==> config.mk <==
export PLATFORM = asap7
export DESIGN_NAME = muldiv_unit
export DESIGN_NICKNAME = d
export VERILOG_FILES = /design/src/rtl/muldiv_unit.sv
export SDC_FILE = /design/constraint.sdc
export NUM_CORES = 1
export LEC_CHECK = 0
export BUFFER_PORTS_ARGS = -buffer_cell BUFx3_ASAP7_75t_R
export CORE_ASPECT_RATIO = 1.1
export CORE_MARGIN = 0.75
export CORE_UTILIZATION = 50
export CORNER = BC
export DETAILED_ROUTE_END_ITERATION = 8
export GPL_ROUTABILITY_DRIVEN = 0
export PLACE_DENSITY_LB_ADDON = 0.1
export SYNTH_ARGS = -nofsm -noshare
export SYNTH_HDL_FRONTEND = slang
export SYNTH_SLANG_ARGS = --single-unit
==> constraint.sdc <==
# times in ps, capacitances in fF
create_clock -name clk -period 720 [get_ports clk]
set_input_delay 108 -clock clk [delete_from_list [all_inputs] [get_ports clk]]
set_output_delay 108 -clock clk [all_outputs]
set_load 1 [all_outputs]
==> src/rtl/muldiv_unit.sv <==
// Iterative 32-bit multiply/divide unit: radix-2 shift-add multiply and restoring divide.
// Each operation takes 32 iteration cycles plus one sign-fixup cycle, then writes HI/LO.
module muldiv_unit (
    input  logic        clk,
    input  logic        rst,
    input  logic        start,
    input  logic [1:0]  op,
    input  logic [31:0] rs_data,
    input  logic [31:0] rt_data,
    input  logic        cancel,
    output logic        busy,
    output logic        done,
    output logic        to_hi,
    output logic        to_lo,
    output logic [31:0] to_hi_data,
    output logic [31:0] to_lo_data
);

    typedef enum logic [1:0] {IDLE, CALC, DONE} state_t;
    typedef enum logic [1:0] {OP_MULT = 2'b00, OP_MULTU = 2'b01, OP_DIV = 2'b10, OP_DIVU = 2'b11} op_t;

    state_t      state, state_nxt;
    op_t         op_in;
    logic [5:0]  cnt;
    logic        is_div;
    logic        neg_res;
    logic        neg_rem;
    logic        div_zero;
    logic [31:0] rs_raw;
    logic [31:0] b_mag;
    logic [31:0] hi_reg;
    logic [31:0] lo_reg;

    logic        accept;
    logic        last_iter;
    logic        is_signed_in;
    logic        is_div_in;
    logic [31:0] rs_mag;
    logic [31:0] rt_mag;
    logic [32:0] mul_sum;
    logic [32:0] div_shift;
    logic [32:0] div_trial;
    logic [63:0] prod_fix;
    logic [31:0] quo_fix;
    logic [31:0] rem_fix;

    assign op_in        = op_t'(op);
    assign is_signed_in = (op_in == OP_MULT) || (op_in == OP_DIV);
    assign is_div_in    = (op_in == OP_DIV) || (op_in == OP_DIVU);
    assign rs_mag       = (is_signed_in && rs_data[31]) ? (~rs_data + 32'd1) : rs_data;
    assign rt_mag       = (is_signed_in && rt_data[31]) ? (~rt_data + 32'd1) : rt_data;
    assign accept       = (state == IDLE) && start && !cancel;
    assign last_iter    = (cnt == 6'd32);

    // Iteration and fixup arithmetic shared between the datapath and the DONE results
    always_comb begin
        // NOTE: every comb output gets a default first so no path can infer a latch.
        mul_sum   = {1'b0, hi_reg} + (lo_reg[0] ? {1'b0, b_mag} : 33'd0);
        div_shift = {hi_reg, lo_reg[31]};
        div_trial = div_shift - {1'b0, b_mag};
        prod_fix  = neg_res ? (~{hi_reg, lo_reg} + 64'd1) : {hi_reg, lo_reg};
        quo_fix   = neg_res ? (~lo_reg + 32'd1) : lo_reg;
        rem_fix   = neg_rem ? (~hi_reg + 32'd1) : hi_reg;
    end

    // State register
    always_ff @(posedge clk or negedge rst) begin
        if (!rst) begin
            state <= IDLE;
        end else begin
            // NOTE: sequential state always uses non-blocking assignment to avoid ordering races.
            state <= state_nxt;
        end
    end

    // Next-state logic; cancel wins over start in IDLE and aborts CALC
    always_comb begin
        state_nxt = state;
        case (state)
            IDLE:    if (start && !cancel) state_nxt = CALC;
            CALC:    if (cancel) state_nxt = IDLE;
                     else if (last_iter) state_nxt = DONE;
            DONE:    state_nxt = IDLE;
            default: state_nxt = IDLE;
        endcase
    end

    // Outputs; cancel in DONE suppresses the write strobes combinationally
    always_comb begin
        busy       = (state != IDLE);
        done       = (state == DONE) && !cancel;
        to_hi      = done;
        to_lo      = done;
        to_hi_data = (state == DONE) ? hi_reg : 32'd0;
        to_lo_data = (state == DONE) ? lo_reg : 32'd0;
    end

    // Datapath: hi_reg/lo_reg hold the partial product or remainder/quotient pair
    always_ff @(posedge clk or negedge rst) begin
        if (!rst) begin
            cnt      <= 6'd0;
            is_div   <= 1'b0;
            neg_res  <= 1'b0;
            neg_rem  <= 1'b0;
            div_zero <= 1'b0;
            rs_raw   <= 32'd0;
            b_mag    <= 32'd0;
            hi_reg   <= 32'd0;
            lo_reg   <= 32'd0;
        end else if (accept) begin
            cnt      <= 6'd0;
            is_div   <= is_div_in;
            neg_res  <= is_signed_in && (rs_data[31] ^ rt_data[31]);
            neg_rem  <= is_signed_in && is_div_in && rs_data[31];
            div_zero <= is_div_in && (rt_data == 32'd0);
            rs_raw   <= rs_data;
            b_mag    <= rt_mag;
            hi_reg   <= 32'd0;
            lo_reg   <= rs_mag;
        end else if (state == CALC && !cancel) begin
            if (!last_iter) begin
                cnt <= cnt + 6'd1;
                if (!is_div) begin
                    hi_reg <= mul_sum[32:1];
                    lo_reg <= {mul_sum[0], lo_reg[31:1]};
                end else if (!div_trial[32]) begin
                    hi_reg <= div_trial[31:0];
                    lo_reg <= {lo_reg[30:0], 1'b1};
                end else begin
                    hi_reg <= div_shift[31:0];
                    lo_reg <= {lo_reg[30:0], 1'b0};
                end
            end else if (!is_div) begin
                hi_reg <= prod_fix[63:32];
                lo_reg <= prod_fix[31:0];
            end else if (div_zero) begin
                hi_reg <= rs_raw;
                lo_reg <= 32'hFFFF_FFFF;
            end else begin
                hi_reg <= rem_fix;
                lo_reg <= quo_fix;
            end
        end
    end

endmodule

# --- After elaboration in Yosys (flattened, before gate mapping) ---
# Cells that the tools add are included.
totals:
  register_bits: 140
  latch_bits: 0
  ramBits: 0
  mem_bits_ro: 0
  inputBits: 70
  output_inout_bits: 68
  wordCells: 87
  memories: 0
op_classes:
  n_addsub: 8
  mul: 0
  div: 0
  n_lt_le_gt_ge: 0
  eq_ne: 11
  shift: 0
  mux: 29
  n_bitwise: 6
  n_reduce_logical: 23
op_table:
  columns: ["cell", "n"]
  rows:
  - ["32-bit two-way mux", 20]
  - ["32-bit by 1-bit adder with 32-bit output (second input constant)", 4]
  - ["32-bit inverter", 4]
  - ["64-bit by 1-bit adder with 64-bit output (second input constant)", 1]
  - ["64-bit two-way mux", 1]
  - ["64-bit inverter", 1]
  - ["32-bit by 32-bit adder with 33-bit output", 1]
  - ["33-bit by 32-bit subtractor with 33-bit output", 1]
  - ["32-bit zero test", 1]
  - ["6-bit two-way mux", 3]
  - ["1-bit logical AND", 11]
  - ["4-bit inequality test (second input constant)", 2]
  - ["6-bit by 1-bit adder with 6-bit output (second input constant)", 1]
  - ["2-bit equality test (second input constant)", 3]
  - ["6-bit equality test (second input constant)", 1]
  - ["2-bit two-way mux", 3]
  - ["3-bit AND reduction", 2]
  - ["5-bit inequality test (second input constant)", 1]
  - ["2-bit zero test", 2]
  - ["2-bit one-hot mux with 2 select lines", 1]
  - ["2-bit AND reduction", 2]
  - ["2-bit nonzero test", 2]
  - ["3-bit inequality test (second input constant)", 1]
  - ["2-bit by 1-bit equality test with 1-bit output (second input constant)", 1]
  - ["6 further kinds", 7]

# --- Logic depth before layout (Yosys ltp) ---
# Gate-level depths: netlist of run 1.
depth:
  depth_word: 8
  mapped_depth: 20
  ltp_nobuf: 13

# --- Least setup slack after synthesis of run 1 ---
# No wires, ideal clock.
synth_path:
  path_kind: "flip-flop to flip-flop"
  from: "reg lo_reg[0]"
  to: "reg hi_reg[23]"
  arrival_time_ps: 472.0
  required_ps: 705.4
  setup_slack_ps: 233.3
  path_stages_with_launch: 21
  path_buffers: 7
  synth_period_minus_slack_ps: 486.7
  path_cell_list: "DFFASRHQNx1 BUFx2 BUFx2 BUFx2 BUFx2 BUFx2 BUFx2 BUFx2 OR2x2 FAx1 INVx1 OR4x1 OA21x2 AND3x1 OA211x2 OR2x2 OA21x2 OAI22x1 XOR2x2 AO221x1 OA21x2"
synth_between:
  elab_chain_cells: 7
  word_cells_on_any_way: 10
  cone_classes: "2 x add/sub; 7 x mux; 1 x bitwise"
synth_rtl:
  columns: ["element", "line_no", "text"]
  rows:
  - ["from (decl)", "32", "logic [31:0] lo_reg;"]
  - ["from (signal assigned)", "119", "lo_reg <= rs_mag;"]
  - ["from (signal assigned)", "125", "lo_reg <= {mul_sum[0], lo_reg[31:1]};"]
  - ["from (signal assigned)", "128", "lo_reg <= {lo_reg[30:0], 1'b1};"]
  - ["64-bit inverter", "61", "prod_fix = neg_res ? (~{hi_reg, lo_reg} + 64'd1) : {hi_reg, lo_reg};"]
  - ["64-bit by 1-bit adder with 64-bit output", "61", null]
  - ["64-bit two-way mux", "61", null]
  - ["32-bit two-way mux", "133", "end else if (!is_div) begin"]
  - ["32-bit two-way mux (*)", "121", "if (!last_iter) begin"]
  - ["32-bit two-way mux (*)", "120", "end else if (state == CALC && !cancel) begin"]
  - ["32-bit two-way mux (*)", "110", "end else if (accept) begin"]
  - ["to (signal assigned)", "124", "hi_reg <= mul_sum[32:1];"]
  - ["to (signal assigned)", "134", "hi_reg <= prod_fix[63:32];"]
  - ["to (signal assigned)", "137", "hi_reg <= rs_raw;"]
  - ["to (decl)", "31", "logic [31:0] hi_reg;"]
# Every way passes the cells marked *; elsewhere a longest branch is shown, timed or not. The select of a mux whose other input is x is not followed.
# A chain may end at the register's enable or synchronous reset.

# --- Worst setup path after layout of run 1 ---
layout_path:
  from: "reg hi_reg[7]"
  to: "reg hi_reg[28]"
layout_between:
  elab_chain_cells: 8
  word_cells_on_any_way: 15
  cone_classes: "4 x add/sub; 9 x mux; 2 x bitwise"
layout_rtl:
  columns: ["element", "line_no", "text"]
  rows:
  - ["from (signal assigned)", "124", null]
  - ["from (signal assigned)", "127", "hi_reg <= div_trial[31:0];"]
  - ["from (signal assigned)", "130", "hi_reg <= div_shift[31:0];"]
  - ["32-bit inverter", "63", "rem_fix = neg_rem ? (~hi_reg + 32'd1) : hi_reg;"]
  - ["32-bit by 1-bit adder with 32-bit output", "63", null]
  - ["32-bit two-way mux", "63", null]
  - ["32-bit two-way mux", "136", "end else if (div_zero) begin"]
  - ["32-bit two-way mux", "133", null]
  - ["32-bit two-way mux (*)", "121", null]
  - ["32-bit two-way mux (*)", "120", null]
  - ["32-bit two-way mux (*)", "110", null]
# Marked as above.

==> results, run 1 <==
- The clock slew seen by the registers of the worst setup and hold paths is approximately 11 ps.
- The total of fill cells in the finished design is approximately 3000.
- The top cell type by total area after synthesis is DFFASRHQNx1.
- The classification of the worst setup path is register to register.
- The TritonCTS clock tree is built.
- In this run, synthesis produced a sequential element count of between 100 and 150.
- The repair_antennas step left the layout with diodes totalling 0.
- Headroom to the max-slew limit came out at -0.04718.
- The maximum clock frequency is roughly 1800 MHz.
- The launching element of the worst setup path is hi_reg[7].
- The area of the core region is 515.8 sq um.
- The most instantiated flip-flop cell in the synthesis netlist is DFFASRHQNx1.
- The run finished, with violations left.
- The checks that failed: slew limit.
- By area the synthesized netlist is led by DFFASRHQNx1 20%, XNOR2x2 12%, OA21x2 6.4%.
- The layout overhead on the synthesized area is 6.540%.
- Data arrives at the worst endpoint at just under 600 ps.
- The critical path capture point type is a register.
- The wire length of the first global-routing pass is 10.86 mm.
- In this run the worst path has a maximum fanout of 24.
- Counting along the longest clock path gives a buffer depth of 2.
- The post-route cell area is between 200 and 300 sq um.
- The final net count is 2330.
- Setup repair after global routing left no endpoint under its margin.
- The setup check on the worst reg-to-reg path leaves a slack of ~180 ps.
- The number of buffers created by CTS is 17.
- The number of distinct standard cells referenced by the synthesized netlist is ~40.
- The count of warnings emitted by yosys is 1.
- The top-level I/O count is 138.
- The total leakage power is ~180 nW.
- Entering global routing, the biggest net connects 123 pins.
- The detailed-route wire length is around 7.4 mm.
- The floorplan has 88 rows.
- The total placed instance area is ~270 sq um.
- For this design, the CTS-stage hold fixing added 0 buffers.
- The H-tree was split into 4 levels.
- The most instantiated library cell after synthesis is BUFx2.
- The share of cells above drive strength 1 is 0.4077.
- Buffers added to address setup during post-CTS repair amount to 0.
- The clock latency on the worst-skew pair is roughly 68 ps.
- The number of buffer cells added on primary ports is between 100 and 150.
- The peak ir drop on the vdd network is between 0.004 and 0.005 V.
- In this run, post-CTS repair resized a total of 0 instances.
- The number of sinks handled by clock tree synthesis is 140.
- The die footprint is ~590 sq um.
- Dividing the detail-routed via count by the number of cells gives 8.800.
- The first TritonRoute pass finished after 4 iterations.
- The average instance area after synthesis is 0.1205 sq um.
- Overall power consumption after layout is estimated at roughly 3.3 mW.
- The number of cells on the worst hold path is 1.
- For this run, asynchronously set or reset flops after synthesis account for 1.000.
- The commonest cells after synthesis are 202 x BUFx2, 191 x XNOR2x2, 188 x AO21x1.
- The overflow left after global routing is 0.
- Clock skew on the completed layout was measured at 12.73 ps.
- The final route contains approximately 22000 vias.
- The capturing element of the worst setup path is hi_reg[28].
- The worst path needs about 540 ps of the cycle, external delays included.
- Max-cap violations in this run came to 0.
- The final hold violation count is 0.
- The classification of the worst-slack hold path is register to register.
- The synthesized netlist occupies a cell area of approximately 260 sq um.
- The type of origin of the critical path is a register.
- In this run the vertical extent of the chip is approximately 25 microns.
- Setup total negative slack on the finished layout was measured at 0 ps.
- The average wire per standard cell is around 3.0 microns.
- The initial standard-cell utilization of the core is 0.5031.
- The DRC violation total after the first TritonRoute iteration is 598.
- The horizontal die dimension is approximately 23 microns.
- The depth of the worst register-to-register path is 11.
- The critical path required time is 771 ps.
- In this run the critical register-to-register path is captured at hi_reg[28].
- Dividing the final minimum period by the clock period gives 0.7520.
- The DRC violation count after routing is 0.
- For this run, the register share of the synthesized area comes to 0.2045.
- The total half-perimeter wirelength after legalization and detailed placement is approximately 5.3 mm.
- In the global route stage, overall resource usage came out at 0.1488.
- The total setup violations reported at the end of the flow is 0.
- The transition time of the tightest slew-check pin is 335.1 ps.
- In this run the remaining antenna-violating nets after routing total 0.
- The root cell of the clock tree is BUFx8.
- The origin of the critical flop-to-flop path is hi_reg[7].
- The number of pins exceeding their max-slew limit in the final report came to 20.
- Counting every instance in the synthesized netlist gives 2153.
- The share of the synthesized area in the top cell type is 0.2045.
- The number of global-route vias before repair is roughly 19000.
- The total power per unit cell area is between 10000 and 15000 nW/um^2.
## layout by cell type, fill, tap and decap left out, types with 4 or more instances in the layout
cell,instances
AND4x1,36
NAND3x1,4
OR4x1,26
OA211x2,71
OR5x1,13
OA31x2,4
OA22x2,14
TIEHIx1,140
OR2x2,83
AO21x1,188
OAI22x1,13
OAI21x1,40
AND3x1,144
XNOR2x2,191
INVx1,102
OA21x2,163
BUFx16f,16
AOI211x1,14
AND2x2,132
NAND2x1,98
AO221x1,47
AO211x2,7
AO22x1,14
INVx4,4
BUFx6f,4
AO32x1,30
NOR3x1,10
BUFx3,145
DFFASRHQNx1,140
BUFx8,4
NOR2x1,115
AOI21x1,56
XOR2x2,36
AND5x1,9
MAJx2,34
OR3x1,99
## cell families after synthesis
kind of cell,after synthesis,synth area share
XOR/XNOR,228,0.1410
adder cells (fa/ha/maj),36,0.01877
buffers and inverters,305,0.07411
other,1,0.0001686
flip-flops,140,0.2045
AO/OA/AOI/OAI,671,0.2911
AND/OR/NAND/NOR,772,0.2703
## area by class of cell
class	instances	area [sq um]	share of cell area
clock buffers	24	6.284	0.02273
clock inverters	8	0.8894	0.003217
inverters	103	4.520	0.01635
multi-input cells	1707	187.2	0.6770
flip-flops and latches	140	53.07	0.1920
well taps	176	5.132	0.01856
tie cells	140	6.124	0.02215
repair buffers	149	13.27	0.04799
## how the worst min path moves through the flow
stage	start	endpoint	slack, ps
6_report	neg_res	neg_res	45
5_1_grt	neg_res	neg_res	48
4_1_cts	neg_res	neg_res	45
3_5_place_dp	neg_res	neg_res	44
3_3_place_gp	neg_res	neg_res	45
2_1_floorplan	neg_res	neg_res	41
## report_power, final
group	internal, mW	switching, mW
Combinational	1.25	0.922
Clock	0.253	0.152
Sequential	0.413	0.306
Total	1.91	1.38
## through the flow
stage	worst slack, ps	util	cells	hold WS, ps
floorplan	233.3	-	2292	40.74
global placement	203.7	0.5221	2415	44.57
detailed placement	200.4	0.5221	2415	44.47
CTS	198.5	0.5360	2447	44.86
global route	171.6	0.5360	2447	47.74
finish	178.6	0.5360	2447	45.29
## metal layers
layer	share of wire	GRT usage	wire [microns]
M2	0.37	0.3575	2724
M4	0.11	0.03212	796
M7	0	0	0
M5	0.023	0.02947	168
M6	0	0	0
M3	0.50	0.3041	3676
## critical path: stages (launching register included)
cell	delay [ps]
DFFASRHQNx1	77
INVx1	40
OA211x2	43
OR4x1	30
OR3x1	24
OA21x2	23
AO32x1	28
NOR3x1	62
NOR2x1	88
OR4x1	47
NAND3x1	14
AO211x2	23
(Power assumes the default switching activity.)
==> run 2: changes to the inputs <==
--- a/config.mk
+++ b/config.mk
@@ -5,6 +5,7 @@
 export SDC_FILE = /design/constraint.sdc
 export NUM_CORES = 1
 export LEC_CHECK = 0
+export ABC_AREA = 1
 export BUFFER_PORTS_ARGS = -buffer_cell BUFx3_ASAP7_75t_R
 export CORE_ASPECT_RATIO = 1.1
 export CORE_MARGIN = 0.75
==> constraint.sdc (replaced) <==
# times in ps, capacitances in fF
create_clock -name clk -period 441 [get_ports clk]
set_input_delay 66.15 -clock clk [delete_from_list [all_inputs] [get_ports clk]]
set_output_delay 66.15 -clock clk [all_outputs]
set_load 1 [all_outputs]
==> run 2 against run 1 <==
The run now ends clean. Register-to-register slack worse by 120 ps. Setup slack got worse by 120 ps. Power up 92%. Via count increased by 16%. Count of clock-buffer cells in the layout is 7 lower. Routed wire length grew 23%. Sequential power is 43% higher. Flip-flop and latch count did not move. Worst hold slack lost 30 ps. Combinational power increased by 110%.
==> results, run 2 <==
- The overflow left after global routing is 0.
- Counting I/O delays and the setup requirement, the final critical path takes around 380 ps.
- For this run, the leading register cell type out of synthesis is DFFASRHQNx1.
- The first global-routing pass estimated 13.08 mm of wire.
- The DRC violation count after routing is 0.
- around 140 I/O pins were placed.
- The area of the core region is 599.7 sq um.
- Once detail routing completed, the nets flagged for antenna violations numbered 0.
- The DRC violation total after the first TritonRoute iteration is 420.
- Among all stages on the critical path, the largest delay is contributed by NAND2x2.
- The die outline height is 27.27 microns.
- The share of the synthesized area in the top cell type is 0.1758.
- For the pin with the worst max-slew slack, the measured transition is 238.3 ps.
- The post-route setup TNS is 0 ps.
- The final hold violation count is 0.
- The type of origin of the critical path is a register.
- The clock latency on the worst-skew pair is ~65 ps.
- The initial standard-cell utilization of the core is 0.5035.
- Summing all multi-input logic gate instances after layout gives 217.4 sq um.
- Along the worst path, the maximum fanout reaches 28.
- After the last flow step, the layout net total stands at 3006.
- The total half-perimeter wirelength after legalization and detailed placement is 7.291 mm.
- The combined flip-flop and latch cell area is 53.07 sq um.
- The worst slew slack as a fraction of its limit is 0.2553.
- The worst hold path was traced through 2 stages.
- The most used cell along the critical path is OAI21x1.
- The sequential share of power is 0.164.
- The peak ir drop on the vdd network is 0.005270 V.
- The total power draw is approximately 6.3 mW.
- The post-route clock period utilization is 0.8670.
- The count of warnings emitted by yosys is 1.
- The critical path required time is approximately 490 ps.
- The total placed instance area is 315.8 sq um.
- The path class of the tightest hold or removal check is input port to register.
- By area the synthesized netlist is led by DFFASRHQNx1 18%, OAI21x1 10%, NOR2x1 9.6%.
- The proportion of synthesized flip-flops having asynchronous set or reset is 1.000.
- The top cell types in the final layout, fill and taps aside, are 355 x INVx1, 333 x NOR2x1, 318 x NAND2x1.
- The total setup violations reported at the end of the flow is 0.
- TritonCTS built the clock tree.
- Relative to the synthesized area, the layout overhead comes to 7.581%.
- The via total after detailed routing is roughly 25000.
- The maximum clock insertion buffer count is 2.
- The setup path with the least slack is of type register to register.
- The area of the mapped netlist is 302.0 sq um.
- For hold timing, the worst endpoint is rs_raw[6].
- The die covers between 600 and 700 sq um.
- Of the total power, the clock network draws 0.106.
- STA classifies the critical path endpoint as a register.
- The per-cell via count in the routed design is 7.942.
- In this run the power spent charging and discharging nets is around 3.4 mW.
- The most instantiated library cell after synthesis is INVx1.
- The floorplan step set the die width to 24.93 microns.
- The library cell used most frequently in the layout, excluding fill and tap cells, is INVx1.
- Buffers placed on the I/O ports in this run total 137.
- The average instance area after synthesis is 0.1096 sq um.
- For this run, the total global-route usage over all layers was measured as 0.1600.
- The detailed-route wire length is 9.027 mm.
- The total of fill cells in the finished design is 3462.
- The synthesized netlist contains between 40 and 50 unique library cells.
- The data arrival time of the critical path is ~430 ps.
- The root cell of the clock tree is BUFx8.
- The synthesis-stage register bit count is 140.
- Of the total power, the share spent switching nets is 0.5424.
- The largest total area in the synthesized netlist belongs to DFFASRHQNx1.
- The number of buffers created by CTS is 17.
- The total leakage power is between 150 and 200 nW.
- The number of global-route vias before repair is approximately 22000.
- In the final layout, the share of cells above drive strength 1 is 0.2195.
- The number of pins exceeding their max-slew limit in the final report is 0.
- The number of sinks handled by clock tree synthesis is 140.
- After clock tree synthesis, the clock-pin slew on the worst setup and hold paths is roughly 12 ps.
- On the worst path, the slowest cell contributes a delay of 59 ps.
- The largest net degree at the start of global routing is 89.
- The number of instances in the synthesized netlist is 2755.
- The relative contribution of combinational cells to total power is 0.730.
- The antenna diode instance count is 0.
- The commonest cells after synthesis are 357 x INVx1, 333 x NOR2x1, 318 x NAND2x1.
- After floorplanning, the core was divided into 95 placement rows.
- The internal portion of the total power is 2.886 mW.
- The flow ran to the end, and the final reports show no timing, DRC or antenna violations.
- For the worst flop-to-flop path, the logic depth is 15.
- The number of levels the H-tree was split into is 4.
- Setup repair after global routing left no endpoint under its margin.
- The average wire per standard cell is between 2 and 3 microns.
- The post-cts resize count is 0.
- The first TritonRoute pass finished after 4 iterations.
- The setup slack of the worst register-to-register path is between 50 and 60 ps.
- The startpoint identified for the worst register-to-register timing path is lo_reg[31].
- The tool flagged a number of max-cap violations equal to 0.
- The number of buffers added for setup after CTS is 0.
- The final clock skew is between 7 and 8 ps.
- The end of the worst register-to-register path is hi_reg[11].
- The total power per unit cell area is 19410 nW/um^2.
- The signal on the critical path passes through NAND2x1 -> INVx1 -> FAx1 -> INVx1 -> NOR2x1 -> OAI21x1 -> OAI21x1 -> NAND2x1 -> AOI21x1 -> OAI21x1 -> NAND2x2 -> BUFx3 -> OA21x2 -> AOI21x1 -> OAI21x1.
- In this run the most critical hold path is launched from rs_data[6].
- Timing would allow up to approximately 2600 MHz.
- The number of buffers inserted for hold repair after clock tree synthesis is 0.
- The portion of the post-synthesis area used by sequential elements is 0.1758.
- The finished cells cover 324.8 sq um.
## run 2: cell count changes after synthesis, moves of 66 or more
cell     before  now
BUFx2       202  103
NOR2x1      115  333
INVx1       103  357
XNOR2x2     191   40
OA21x2      163   93
AOI21x1      56  180
OR3x1       100   14
NAND2x1      98  318
AO21x1      188  254
OAI21x1      40  258
OR2x2        83    9
## run 2: worst max path at each step
stage               startpoint  slack [ps]         end  cells past startpoint
floorplan            hi_reg[0]         145  hi_reg[15]                     13
global route        lo_reg[31]          52  hi_reg[14]                     15
finish              lo_reg[31]          59  hi_reg[11]                     15
detailed placement       start          64   lo_reg[4]                     10
global placement         start          67   lo_reg[4]                     10
CTS                 lo_reg[31]          68  hi_reg[14]                     15
## run 2: per-layer routing
| metal | track usage | vias to the layer above | wire, microns |
|---|---|---|---|
| M7 | 0 | - | 0 |
| M6 | 0 | 0 | 0 |
| M5 | 0.03935 | 0 | 312 |
| M4 | 0.02969 | 203 | 849 |
| M3 | 0.3555 | 1641 | 4769 |
| M2 | 0.3472 | 13892 | 3095 |
| M1 | - | 9178 | - |
## run 2: power by group through the flow
stage | combinational [mW] | clock [mW] | sequential [mW]
detailed placement | 4.54 | 0 | 1.04
finish | 4.60 | 0.667 | 1.03
CTS | 4.55 | 0.671 | 1.03
global route | 4.75 | 0.689 | 1.05
floorplan | 4.31 | 0 | 0.827
global placement | 4.52 | 0 | 1.03
## run 2: kinds of logic after synthesis
family	share of synthesized area
AO/OA/AOI/OAI	0.3011
other	0.0001449
flip-flops	0.1758
buffers and inverters	0.1047
adder cells (fa/ha/maj)	0.003090
AND/OR/NAND/NOR	0.3385
XOR/XNOR	0.07673
## run 2: critical path: cells and delay by family, from the launching register on
family	cells	cell delay [ps]
AO/OA/AOI/OAI	7	93
AND/OR/NAND/NOR	4	111
flip-flops	1	59
adder cells (fa/ha/maj)	1	26
buffers and inverters	3	65
## run 2: metrics by stage
step           utilization  cells  hold WS (ps)  worst slack, ps
2_1_floorplan            -   2894         36.71            145.3
3_3_place_gp        0.5265   3105         41.45            66.59
3_5_place_dp        0.5265   3105         41.82            63.70
4_1_cts             0.5416   3137         11.13            68.47
5_1_grt             0.5416   3137         12.41            52.49
6_report            0.5416   3137         15.79            58.63
## run 2: area by class of cell
cell class / instances / share of cell area
Clock inverter: 15 / 0.01162
Multi-Input combinational cell: 2067 / 0.6693
Sequential cell: 140 / 0.1634
Tie cell: 140 / 0.01885
Clock buffer: 17 / 0.01634
Timing Repair Buffer: 179 / 0.04946
Inverter: 389 / 0.05404
Tap cell: 190 / 0.01706
==> run 3: changes to the inputs <==
--- a/config.mk
+++ b/config.mk
@@ -6,10 +6,10 @@
 export NUM_CORES = 1
 export LEC_CHECK = 0
 export ABC_AREA = 1
-export BUFFER_PORTS_ARGS = -buffer_cell BUFx3_ASAP7_75t_R
+export BUFFER_PORTS_ARGS = -buffer_cell BUFx2_ASAP7_75t_R
 export CORE_ASPECT_RATIO = 1.1
 export CORE_MARGIN = 0.75
-export CORE_UTILIZATION = 50
+export CORE_UTILIZATION = 45
 export CORNER = BC
 export DETAILED_ROUTE_END_ITERATION = 8
 export GPL_ROUTABILITY_DRIVEN = 0
==> run 3 against run 2 <==
Clock power hardly changed. Register-to-register slack gained 13 ps. Fmax is 3.4% higher. Non-clock buffer count rose by 6. Largest power group unchanged. Setup slack gained 13 ps. Cell area down 0.69%.
==> results, run 3 (synthesized netlist as in run 2, its figures left out) <==
- The number of sinks handled by clock tree synthesis is 140.
- Derived from the worst setup path, the maximum achievable clock frequency is 2704 MHz.
- Gates resized during post-CTS repair numbered 0.
- After routing, the total negative slack on setup checks comes to 0 ps.
- The number of buffers inserted for hold repair after clock tree synthesis is 0.
- The first TritonRoute pass finished after 4 iterations.
- The number of cell rows is 100.
- The multi-input combinational cells in the finished layout cover a total of 217.4 sq um.
- The total of fill cells in the finished design is between 3000 and 4000.
- Data on the critical path arrives at its endpoint at 415 ps.
- The DRC violation total after the first TritonRoute iteration is 422.
- For this run, the total global-route usage over all layers was measured as 0.1501.
- The worst setup slack before clock tree synthesis is about 77 ps.
- For this design the static power due to leakage is between 150 and 200 nW.
- Summing all flip-flop and latch instances after layout gives between 50 and 60 sq um.
- The floorplan step defined a die boundary enclosing ~750 sq um.
- The antenna diode instance count is 0.
- The critical path capture point type is a register.
- The root cell of the clock tree is BUFx8.
- The final hold violation count is 0.
- The routed design could run at a clock period as short as 369.8 ps.
- From synthesis to final layout, the design area changed by 6.842%.
- After layout, the worst setup slack is approximately 70 ps.
- The share of cells above drive strength 1 is 0.2211.
- The flow ran to the end, and the final reports show no timing, DRC or antenna violations.
- The library cell used most frequently in the layout, excluding fill and tap cells, is INVx1.
- The residual antenna-violating net count after detailed routing is 0.
- For the final database, setup skew stands at just over 7 ps.
- Max-cap violations in this run came to 0.
- The number of buffers created by CTS is 17.
- In this run the worst path has a maximum fanout of 18.
- The library cells used most frequently in the layout, excluding fill and tap cells, are 355 x INVx1, 333 x NOR2x1, 318 x NAND2x1.
- At the pin with the least slew margin, the transition time is ~280 ps.
- TritonCTS built the clock tree.
- The horizontal die dimension is 26.20 microns.
- The peak ir drop on the vdd network is 0.005088 V.
- The area of the core region is between 600 and 700 sq um.
- The top-level I/O count is 138.
- The number of buffer cells added on primary ports is approximately 140.
- The total power per unit cell area is slightly below 20000 nW/um^2.
- The DRC violation count after routing is 0.
- For this run, global-route usage on M2 was measured as 0.3228.
- The number of pins exceeding their max-slew limit in the final report was 0.
- The number of global-route vias before repair is 22261.
- The largest net degree at the start of global routing is 85.
- The maximum clock insertion buffer count is 2.
- The H-tree generated during clock tree synthesis spans 4 levels.
- Hold timing on the final database bottoms out at a slack of roughly 3.6 ps.
- The post-route clock period utilization is 0.8386.
- In the global route stage, M3 resource usage came out at 0.3312.
- The final route contains about 25000 vias.
- The number of buffers added for setup after CTS is 0.
- The overflow left after global routing is 0.
- The worst slew slack as a fraction of its limit is 0.1122.
- The setup slack of the worst register-to-register path is slightly above 70 ps.
- The tightest min-delay check is of the input port to asynchronous set/reset pin type.
- In the global route stage, M4 resource usage came out at 0.03129.
- Setup violations remaining at the end of the flow were counted as 0.
- The detailed-route wire length is about 9.4 mm.
- The worst setup path is launched from a register.
- The average wire per standard cell is 2.984 microns.
- Data on the critical path is required at its endpoint by ~490 ps.
- The floorplan step set the die height to approximately 29 microns.
- After clock tree synthesis, the clock-pin slew on the worst setup and hold paths is roughly 12 ps.
- The total half-perimeter wirelength after legalization and detailed placement is between 7 and 8 mm.
- The wire length of the first global-routing pass is around 13 mm.
- The clock reaches the later pin of the worst-skew pair after 65 ps.
- The global routing stage identified its most utilized layer as M3.
- Total power for the finished layout comes to roughly 6.3 mW.
- In the final design database the tool counted ~3000 nets.
- Setup repair after global routing left no endpoint under its margin.
- The per-cell via count in the routed design is 7.882.
- The initial standard-cell utilization of the core is 0.4532.
- The setup path with the least slack is of type register to register.
-- run 3: final cells by class --
cell class,count,area share
clock buffer,18,0.01717
tie,140,0.01898
sequential,140,0.1645
clock inverter,14,0.007864
tap,200,0.01808
timing repair buffer,185,0.04510
multi-input combinational,2067,0.6739
inverter,389,0.05441
-- run 3: per-stage QoR --
| stage | std cells | cell area, sq um | util |
|---|---|---|---|
| floorplan | 2894 | 308.0 | - |
| global placement | 3121 | 314.5 | 0.4721 |
| detailed placement | 3121 | 314.5 | 0.4721 |
| CTS | 3153 | 322.6 | 0.4842 |
| global route | 3153 | 322.6 | 0.4842 |
| finish | 3153 | 322.6 | 0.4842 |
-- run 3: metal layers --
| metal | up-vias | wire length, microns |
|---|---|---|
| M1 | 9188 | - |
| M2 | 13947 | 3263 |
| M3 | 1520 | 4960 |
| M4 | 194 | 839 |
| M5 | 2 | 340 |
| M6 | 0 | 4 |
| M7 | - | 0 |
-- run 3: power by group --
group,switching (mW),internal (mW),total (mW)
combinational,2.78,1.85,4.63
sequential,0.353,0.675,1.03
clock,0.281,0.389,0.670
-- run 3: worst paths after layout --
| check | start | depth (start not counted) | endpoint |
|---|---|---|---|
| max reg2reg | hi_reg[6] | 14 | hi_reg[17] |
| max | hi_reg[6] | 14 | hi_reg[17] |
| min in group clk | rs_data[6] | 2 | rs_raw[6] |
| min | rst | 1 | state[0] |
| max in group asynchronous | rst | 2 | hi_reg[16] |
| min reg2reg | rs_raw[12] | 1 | rs_raw[12] |
-- run 3: worst max-delay path: stages, from the launching register on --
cell and delay (ps):
DFFASRHQNx1 79, INVx2 26, NAND2x1 19, AOI21x1 18, AOI21x1 19, OAI21x1 18
NAND2x1 17, AOI21x1 12, OAI21x1 15, NAND2x2 30, BUFx3 37, AO21x1 22
NOR2x1 9, NOR2x1 12, OAI21x1 11
